$ cat config.mk
export PLATFORM = ihp-sg13g2
export DESIGN_NAME = ped_request_conditioner
export DESIGN_NICKNAME = d
export VERILOG_FILES = /design/src/rtl/ped_request_conditioner.sv
export SDC_FILE = /design/constraint.sdc
export NUM_CORES = 1
export LEC_CHECK = 0
export ABC_AREA = 1
export BUFFER_PORTS_ARGS = -buffer_cell sg13g2_buf_2
export CAP_MARGIN = 25
export CORE_ASPECT_RATIO = 0.8
export CORE_MARGIN = 20
export CORE_UTILIZATION = 35
export DETAILED_ROUTE_END_ITERATION = 7
export SLEW_MARGIN = 40
export SYNTH_ARGS = -nofsm -noshare
export SYNTH_HDL_FRONTEND = slang
export SYNTH_SLANG_ARGS = --single-unit
$ cat constraint.sdc
create_clock -name clk -period 1.4 [get_ports clk]
set_input_delay 0.21 -clock clk [delete_from_list [all_inputs] [get_ports clk]]
set_output_delay 0.21 -clock clk [all_outputs]
set_load 0.03 [all_outputs]
$ cat src/rtl/ped_request_conditioner.sv
// Crosswalk push-button conditioner: two-flop synchroniser, debounce, press detect,
// and a Moore FSM holding one crossing request, enforcing cooldown and counting crossings.
module ped_request_conditioner #(
    parameter int DEBOUNCE_CYCLES = 4,
    parameter int COOLDOWN_CYCLES = 8,
    parameter int CNT_W           = 8
) (
    input  logic             clk,
    input  logic             reset,
    input  logic             btn_raw,
    input  logic             ped_light,
    output logic             pedestrian_request,
    output logic             wait_lamp,
    output logic [CNT_W-1:0] serve_count
);

    localparam logic [7:0]       DB_LAST   = 8'(DEBOUNCE_CYCLES - 1);
    localparam logic [15:0]      COOL_LOAD = 16'(COOLDOWN_CYCLES - 1);
    localparam logic [CNT_W-1:0] CNT_MAX   = {CNT_W{1'b1}};

    typedef enum logic [1:0] {
        ST_IDLE,
        ST_PENDING,
        ST_SERVING,
        ST_COOLDOWN
    } state_t;

    logic             r_sync_meta;
    logic             r_btn_sync;
    logic             r_btn_stable;
    logic             r_btn_prev;
    logic [7:0]       r_db_cnt;
    state_t           r_state;
    logic [15:0]      r_cool_cnt;
    logic             r_queued;
    logic [CNT_W-1:0] r_serve_count;
    logic             w_press;

    // NOTE: all state uses non-blocking assignments so every flop samples pre-edge values.
    always_ff @(posedge clk or posedge reset) begin
        if (reset) begin
            r_sync_meta <= 1'b0;
            r_btn_sync  <= 1'b0;
        end else begin
            r_sync_meta <= btn_raw;
            r_btn_sync  <= r_sync_meta;
        end
    end

    // A level change is accepted only after DEBOUNCE_CYCLES consecutive differing samples.
    always_ff @(posedge clk or posedge reset) begin
        if (reset) begin
            r_btn_stable <= 1'b0;
            r_btn_prev   <= 1'b0;
            r_db_cnt     <= 8'd0;
        end else begin
            r_btn_prev <= r_btn_stable;
            if (r_btn_sync == r_btn_stable) begin
                r_db_cnt <= 8'd0;
            end else if (r_db_cnt == DB_LAST) begin
                r_btn_stable <= r_btn_sync;
                r_db_cnt     <= 8'd0;
            end else begin
                r_db_cnt <= r_db_cnt + 8'd1;
            end
        end
    end

    assign w_press = r_btn_stable & ~r_btn_prev;

    always_ff @(posedge clk or posedge reset) begin
        if (reset) begin
            r_state       <= ST_IDLE;
            r_cool_cnt    <= 16'd0;
            r_queued      <= 1'b0;
            r_serve_count <= '0;
        end else begin
            case (r_state)
                ST_IDLE: begin
                    if (w_press) r_state <= ST_PENDING;
                end
                ST_PENDING: begin
                    if (ped_light) r_state <= ST_SERVING;
                end
                ST_SERVING: begin
                    if (!ped_light) begin
                        r_state    <= ST_COOLDOWN;
                        r_cool_cnt <= COOL_LOAD;
                        if (r_serve_count != CNT_MAX) r_serve_count <= r_serve_count + CNT_W'(1);
                    end
                end
                ST_COOLDOWN: begin
                    // A press on the final cooldown cycle still counts via w_press.
                    if (r_cool_cnt == 16'd0) begin
                        r_state  <= (r_queued | w_press) ? ST_PENDING : ST_IDLE;
                        r_queued <= 1'b0;
                    end else begin
                        r_cool_cnt <= r_cool_cnt - 16'd1;
                        if (w_press) r_queued <= 1'b1;
                    end
                end
                default: r_state <= ST_IDLE;
            endcase
        end
    end

    assign pedestrian_request = (r_state == ST_PENDING);
    assign wait_lamp          = (r_state == ST_PENDING) | ((r_state == ST_COOLDOWN) & r_queued);
    assign serve_count        = r_serve_count;

endmodule
==> flow_summary.ini, run 1 <==
[outcome]
status = completed

[die]
chipWidth_um = 152
die_y_um = 130
core_um2 = 9720
tap_cells = 0
pin_count = 14
start_util_pct = 36.2
rows = 23
die-area_um2 = 19700

[cells_and_area]
fin_cells = 292
register_area_um2 = 1910
final_layout_size_suffix_gt1_share_pct = 13.0
areaGrowthSynthToFinish_pct = 14.7
multi_input_comb_area_um2 = 1410
nets = 291
finish.utilization_pct = 41.5
num_antenna_cells = 0
fillers = 622

[global_route]
grt_pass1_wl_um = 9160
grt_max_degree = 9
grt_pass1_vias = 1685
antenna_found_initial = 0
gr-total-overflow = 0
grtUsageTotal_pct = 4.06

[clock_network]
clkLatencyLatePin_ns = 0.23
clk_path_buf_depth = 2
cts_tree = done
root_buffer = buf_4
clock-sinks = 39
clk_pin_slew_ns = 0.05
cts-buffers-inserted = 9
h-tree-depth = 3

[synthesis]
ys.flop_type = dfrbpq_1
synth_area_um2 = 3520
ys_types = 20
synth.area.top_cells = dfrbpq_1 (54%), nand2_1 (11%), nor2_1 (6.4%)
synth.most_common_cell = nand2_1
avgSynthCellArea_um2 = 14.8
synth_top_area_share_pct = 54.3
yosysTopAreaCell = dfrbpq_1
syn-num-nets = 242
yosysWarnings = 1
ys_seq_area_share_pct = 54.3
synthCells = 238
synth-seq-cells = 39
synth_common_cells = nand2_1 (52), dfrbpq_1 (39), inv_1 (32)

[power_and_ir_drop]
seq_power_share_pct = 56.2
leakage_nw = 369
clkPwrFrac_pct = 13.7
power_density_nw_per_um2 = 992
p_int_mw = 2.81
fin_total_pwr_mw = 4.00
p_sw_share_pct = 29.8
power_switching_mw = 1.19
vdd_ir_drop_max_mv = 8.68
power_frac_comb_pct = 30.1

[setup_path]
r2r_start = r_cool_cnt[1]
r2r_cells = 11
critPathMaxFanout = 5
cp-end-kind = flop
arrival_ns = 1.47
timing.rr.end = r_cool_cnt[6]
cp-start-kind = flop
critPathKind = reg2reg
cp.required_ns = 1.52
regToRegSetupSlack_ns = 0.05

[timing]
worstMarginPinSlew_ns = 0.276
setup_tns_ns = 0
maxSlewHeadroom_pct = 89.0
drv_fanout = 0
fmax_ghz = 0.740
final-hold-violation-count = 0
finClkSkew_ns = 0.00931
min_period_over_period_pct = 96.5
rsz0062_at_grt = true
final_max_slew_viol_count = 0
setup_viol = 0
finalCriticalPeriod_ns = 1.35

[route]
drt_iter0_drc = 45
wire_per_inst_um = 18.5
num_vias = 1619
drt_first_pass_iters = 4
vias_per_cell = 5.54
ant_nets = 0
routed_wl_um = 5400
drc = 0

[run]
maxCapViolCount = 0

[place]
hpwl_um = 3970
port_buffers = 13
place_congestion = 0.495
dp.cells = 273

[worst_hold_path]
holdCritPathClass = in2reg
holdPathEnd = r_sync_meta
worstHoldStart = btn_raw
hold_path_depth = 1
per-stage QoR:
stage / worst slack (ns) / hold slack (ns) / cell area [um2]
after floorplan: -0.0689 / 0.184 / 3530
after global routing: -0.0935 / 0.0470 / 4030
after global placement: 0.0820 / 0.187 / 3800
after detailed placement: 0.00549 / 0.191 / 3800
final: 0.0486 / 0.0666 / 4030
after CTS: 0.00504 / 0.0563 / 4020
worst max-delay path by stage:
| stage | startpoint | to | slack (ns) |
|---|---|---|---|
| final | r_cool_cnt[1] | r_cool_cnt[6] | 0.05 |
| after global routing | r_cool_cnt[1] | r_cool_cnt[6] | -0.09 |
| after floorplan | r_cool_cnt[0] | r_cool_cnt[3] | -0.07 |
| after global placement | r_cool_cnt[2] | r_cool_cnt[6] | 0.08 |
| after CTS | r_cool_cnt[1] | r_cool_cnt[2] | 0.005 |
| after detailed placement | r_cool_cnt[2] | r_cool_cnt[9] | 0.005 |
sequential cells by signal (all words and copies together), names as in the netlist:
name and count:
r_sync_meta 1, r_state 2, serve_count 8, r_db_cnt 8
r_btn_stable 1, r_btn_prev 1, r_cool_cnt 16, r_btn_sync 1
r_queued 1
worst max-delay path: stages, from the launching register on:
cell and delay [ns]:
dfrbpq_2 0.19, nor2_2 0.05, nand4_1 0.15, nor3_2 0.11, nand4_1 0.16, nor3_2 0.11, nand3_1 0.13, nand2_2 0.08
nand2_2 0.07, buf_2 0.11, nand2_1 0.04, nand2_1 0.04
logic make-up (layout without fill, tap and decap cells):
family          count (synthesis)  in the layout  share of synthesized area (%)
flops                          39             39                           54.3
xor+xnor                        6              6                           2.48
simple gates                  136            136                           31.6
compound gates                 21             21                           5.52
buf+inv                        36             90                           6.04
per-layer routing:
metal | wire length, um | global-route usage (%) | vias to the layer above | share of wire (%)
Metal1 | - | - | 896 | -
Metal2 | 2920 | 9.67 | 715 | 54
Metal3 | 2460 | 6.86 | 8 | 45
Metal4 | 31 | 0 | 0 | 0.57
Metal5 | 0 | 0 | - | 0
power by group through the flow:
stage | Sequential [mW] | Clock (mW) | Combinational, mW
after global routing | 2.28 | 0.612 | 1.36
after floorplan | 2.30 | 0 | 0.765
after detailed placement | 2.27 | 0 | 1.15
final | 2.25 | 0.547 | 1.20
after CTS | 2.25 | 0.570 | 1.19
after global placement | 2.26 | 0 | 1.15
layout make-up:
type,count,share of cell area (%)
multi-input cells,163,34.9
inverters,32,4.32
flip-flops and latches,39,47.5
clock buffers,15,4.32
repair buffers,42,8.82
clock inverters,1,0.135
layout by cell type, fill, tap and decap left out, drive strengths merged:
cell,Yosys,final
a21o,1,1
nand3,24,24
nor3,13,13
nand2,54,54
buf,4,57
nor2b,6,6
inv,32,33
a21oi,17,17
nand4,3,3
nand2b,2,2
nor4,2,2
nor2,32,32
o21ai,3,3
dfrbpq,39,39
xnor2,6,6
what timing repair did:
| item | 4_1_cts | 5_1_grt |
|---|---|---|
| hold buffers | 0 | 0 |
| gates resized for setup | 1 | 7 |
| setup buffers | 5 | 1 |
| setup endpoints to repair | 5 | 19 |
| pin swaps | 3 | 2 |
Note: power is estimated with default switching activity, not from simulation.
==> run 2, diff against run 1 <==
- ABC_AREA: 1 -> default
==> flow_summary.ini, run 2 <==
[outcome]
status = completed

[timing]
setup_tns_ns = 0
rsz0062_at_grt = false
setup_viol = 0
drv_fanout = 0
fmax_ghz = 0.787
holdWs_ns = 0.0729
maxSlewHeadroom_pct = 86.2
final-hold-violation-count = 0
finalCriticalPeriod_ns = 1.27
finClkSkew_ns = 0.00520
min_period_over_period_pct = 90.8
final_max_slew_viol_count = 0
worstMarginPinSlew_ns = 0.345

[clock_network]
clkLatencyLatePin_ns = 0.23
clk_pin_slew_ns = 0.04
cts-buffers-inserted = 9
h-tree-depth = 3
cts_setup_buffers = 0
cts_resized = 0
clock-sinks = 39
root_buffer = buf_4
clk_path_buf_depth = 2
postCtsHoldBufs = 0
cts_tree = done

[place]
dp.cells = 222
place_congestion = 0.489
port_buffers = 13
hpwl_um = 3820

[cells_and_area]
num_antenna_cells = 0
final_layout_size_suffix_gt1_share_pct = 14.7
final_cell_mix = dfrbpq_1 (39), nor2_1 (23), o21ai_1 (17), a21oi_1 (15), buf_2 (15)
top_register = r_cool_cnt
register_area_um2 = 1910
areaGrowthSynthToFinish_pct = 9.91
multi_input_comb_area_um2 = 1500
nets = 237
largest_reg_flops = 16
fillers = 572
fin_cells = 232
final_common_cell = dfrbpq_1
finish.utilization_pct = 41.5

[die]
start_util_pct = 37.8
die_y_um = 129
tap_cells = 0
core_um2 = 9260
chipWidth_um = 152
pin_count = 14
die-area_um2 = 19600
rows = 22

[setup_path]
timing.rr.end = r_cool_cnt[1]
cpLargestDelayFamily = simple AND/OR/NAND/NOR gates
cp-start-kind = flop
arrival_ns = 1.36
r2r_cells = 5
critPathMaxFanout = 6
crit_buf_inv = 1
cp-end-kind = flop
crit_path_top_delay_cell = nor4_2
r2r_start = r_cool_cnt[0]
cp_cell_sequence = nor4_2 -> nand2_2 -> o21ai_1 -> buf_1 -> a22oi_1
regToRegSetupSlack_ns = 0.13
cp.required_ns = 1.49
critPathKind = reg2reg
slowest_delay_ns = 0.31

[route]
vias_per_cell = 6.33
drt_iter0_drc = 46
ant_nets = 0
num_vias = 1468
drt_first_pass_iters = 4
routed_wl_um = 5150
drc = 0
wire_per_inst_um = 22.2

[synthesis]
synth_area_um2 = 3500
ys_types = 28
yosysWarnings = 1
synth_top_area_share_pct = 54.6
avgSynthCellArea_um2 = 17.6
ys.flop_type = dfrbpq_1
synth.area.top_cells = dfrbpq_1 (55%), nor2_1 (4.8%), o21ai_1 (4.4%)
synth_common_cells = dfrbpq_1 (39), nor2_1 (23), o21ai_1 (17)
synthCells = 199
synth.most_common_cell = dfrbpq_1
ys_seq_area_share_pct = 54.6
syn-num-nets = 203
yosysTopAreaCell = dfrbpq_1
synth-seq-cells = 39

[global_route]
antenna_found_initial = 0
gr-total-overflow = 0
grt_pass1_wl_um = 8670
grtUsageTotal_pct = 3.95
grt_max_degree = 9
grt_pass1_vias = 1515

[power_and_ir_drop]
power_density_nw_per_um2 = 865
fin_total_pwr_mw = 3.32
leakage_nw = 355
vdd_ir_drop_max_mv = 5.84

[run]
maxCapViolCount = 0

[worst_hold_path]
holdPathEnd = r_sync_meta
worstHoldStart = btn_raw
holdCritPathClass = in2reg
hold_path_depth = 1
==> run 2: layer usage <==
layer / global-route usage (%) / wire [um] / up-vias
Metal3: 6.84 / 2510 / 20
Metal1: - / - / 798
Metal5: 0 / 0 / -
Metal4: 0 / 39 / 0
Metal2: 9.29 / 2610 / 650
==> run 2: layout make-up <==
class,count,area share (%)
Sequential cell,39,49.7
Multi-Input combinational cell,148,39.0
Timing Repair Buffer,26,6.42
Clock buffer,9,3.40
Inverter,9,1.27
Clock inverter,1,0.142
==> run 2: cell families (layout without fill, tap and decap cells) <==
group | Yosys count | count (layout) | synth area share, %
mux | 6 | 6 | 3.11
xor+xnor | 10 | 10 | 4.15
buf+inv | 12 | 45 | 2.44
simple gates | 94 | 94 | 25.4
flops | 39 | 39 | 54.6
compound gates | 38 | 38 | 10.3
==> run 2: stage by stage <==
stage | setup WS (ns) | cell area (um2)
after detailed placement | 0.168 | 3710
after global placement | 0.237 | 3710
after global routing | 0.0130 | 3840
after CTS | 0.147 | 3840
after floorplan | 0.240 | 3500
final | 0.129 | 3840
==> run 2: worst max-delay path by stage <==
stage                       start            end  cells after the start
finish              r_cool_cnt[0]  r_cool_cnt[1]                      5
global route        r_cool_cnt[0]  r_cool_cnt[1]                      5
CTS                 r_cool_cnt[0]  r_cool_cnt[1]                      5
detailed placement  r_cool_cnt[0]  r_cool_cnt[1]                      5
global placement    r_cool_cnt[0]  r_cool_cnt[2]                      5
floorplan           r_cool_cnt[0]  r_cool_cnt[0]                      5
==> run 2: power by group <==
group          internal [mW]  total (mW)  switching (mW)
sequential              1.90        2.08           0.178
clock                  0.237       0.484           0.246
combinational          0.315       0.760           0.445
total                   2.46        3.32           0.869
==> run 3, diff against run 2 <==
- CORE_UTILIZATION: 35 -> 53
- CTS_CLUSTER_DIAMETER: default -> 60
- PLACE_DENSITY: default -> 0.77
==> flow_summary.ini, run 3 (synthesis gave the netlist of run 2 again) <==
[outcome]
status = completed

[timing]
finalCriticalPeriod_ns = 1.29
min_period_over_period_pct = 91.9
setup_viol = 0
finClkSkew_ns = 0.00829
drv_fanout = 0
holdWs_ns = 0.0745
final_max_slew_viol_count = 0
final-hold-violation-count = 0
maxSlewHeadroom_pct = 86.0
setup_tns_ns = 0
rsz0062_at_grt = false
layout_setup_ws_ns = 0.114
worstMarginPinSlew_ns = 0.350
fmax_ghz = 0.777

[cells_and_area]
num_antenna_cells = 0
final_cell_mix = dfrbpq_1 (39), nor2_1 (23), o21ai_1 (17), a21oi_1 (15)
multi_input_comb_area_um2 = 1500
register_area_um2 = 1910
fillers = 293
nets = 237
areaGrowthSynthToFinish_pct = 9.13
top_register = r_cool_cnt
final_common_cell = dfrbpq_1
final_layout_size_suffix_gt1_share_pct = 12.9
largest_reg_flops = 16

[clock_network]
clk_path_buf_depth = 2
clkLatencyLatePin_ns = 0.23
cts_resized = 0
root_buffer = buf_4
clk_pin_slew_ns = 0.04
cts_setup_buffers = 0
clock-sinks = 39
postCtsHoldBufs = 0
cts-buffers-inserted = 9
h-tree-depth = 3
cts_tree = done

[die]
die_y_um = 113
rows = 18
start_util_pct = 56.9
tap_cells = 0
die-area_um2 = 14700
chipWidth_um = 131
core_um2 = 6140
pin_count = 14

[setup_path]
arrival_ns = 1.39
cp-start-kind = flop
cp.required_ns = 1.50
critPathKind = reg2reg
critPathMaxFanout = 6
cp-end-kind = flop

[place]
pre_cts_ws_ns = 0.146
hpwl_um = 3930
place_congestion = 0.543
port_buffers = 13

[route]
ant_nets = 0
routed_wl_um = 5460
route.metal4.wl_um = 136
drt_first_pass_iters = 4
wl_metal2_um = 2760
drt_iter0_drc = 90
vias_per_cell = 6.70
wire_per_inst_um = 23.5
drc = 0
route.metal3.wl_um = 2570
num_vias = 1555

[run]
maxCapViolCount = 0

[power_and_ir_drop]
leakage_nw = 169
power_density_nw_per_um2 = 873
vdd_ir_drop_max_mv = 7.30

[global_route]
antenna_found_initial = 0
grt_pass1_wl_um = 9130
gr-total-overflow = 0
grtUsageTotal_pct = 5.50
grt_max_degree = 9
grt_pass1_vias = 1556

[worst_hold_path]
holdCritPathClass = in2reg
## run 3: path summary, 6_finish.rpt
check / startpoint / depth (start not counted) / endpoint / slack [ns]
setup / recovery: r_cool_cnt[0] / 5 / r_cool_cnt[4] / 0.11
hold / removal: btn_raw / 1 / r_sync_meta / 0.07
setup reg to reg: r_cool_cnt[0] / 5 / r_cool_cnt[4] / 0.11
hold reg to reg: r_sync_meta / 0 / r_btn_sync / 0.20
max in group asynchronous: reset / 4 / r_cool_cnt[14] / 0.74
min in group asynchronous: reset / 2 / r_btn_sync / 0.23
## run 3: cell type report
cell class                 instances  area share (%)
timing repair buffer              26            5.75
clock inverter                     1           0.143
multi-input combinational        148            39.3
inverter                           9            1.28
sequential                        39            50.1
clock buffer                       9            3.42
## run 3: power by group
group / internal (mW) / switching, mW
Combinational: 0.311 / 0.450
Clock: 0.237 / 0.241
Sequential: 1.90 / 0.187
## run 3: per-layer routing
metal / vias up / share of wire, % / global-route usage [%]
Metal5: - / 0 / 0
Metal4: 0 / 2.5 / 0
Metal3: 32 / 47 / 8.88
Metal2: 725 / 50 / 13.8
Metal1: 798 / - / -
## run 3: stage by stage
step                utilization [%]  power [mW]  instance area, um2  std cells
floorplan                         -        2.63                3500        199
global placement               59.9        2.81                3680        222
detailed placement             59.9        2.85                3680        222
CTS                            62.1        3.34                3820        232
global route                   62.1        3.48                3820        232
finish                         62.1        3.33                3820        232
## run 3: worst max-delay path, stage by stage, from the launching register on
cell and delay, ns:
dfrbpq_1 0.21, nor4_2 0.30, nand2_2 0.14, o21ai_1 0.26, buf_1 0.17, o21ai_1 0.08
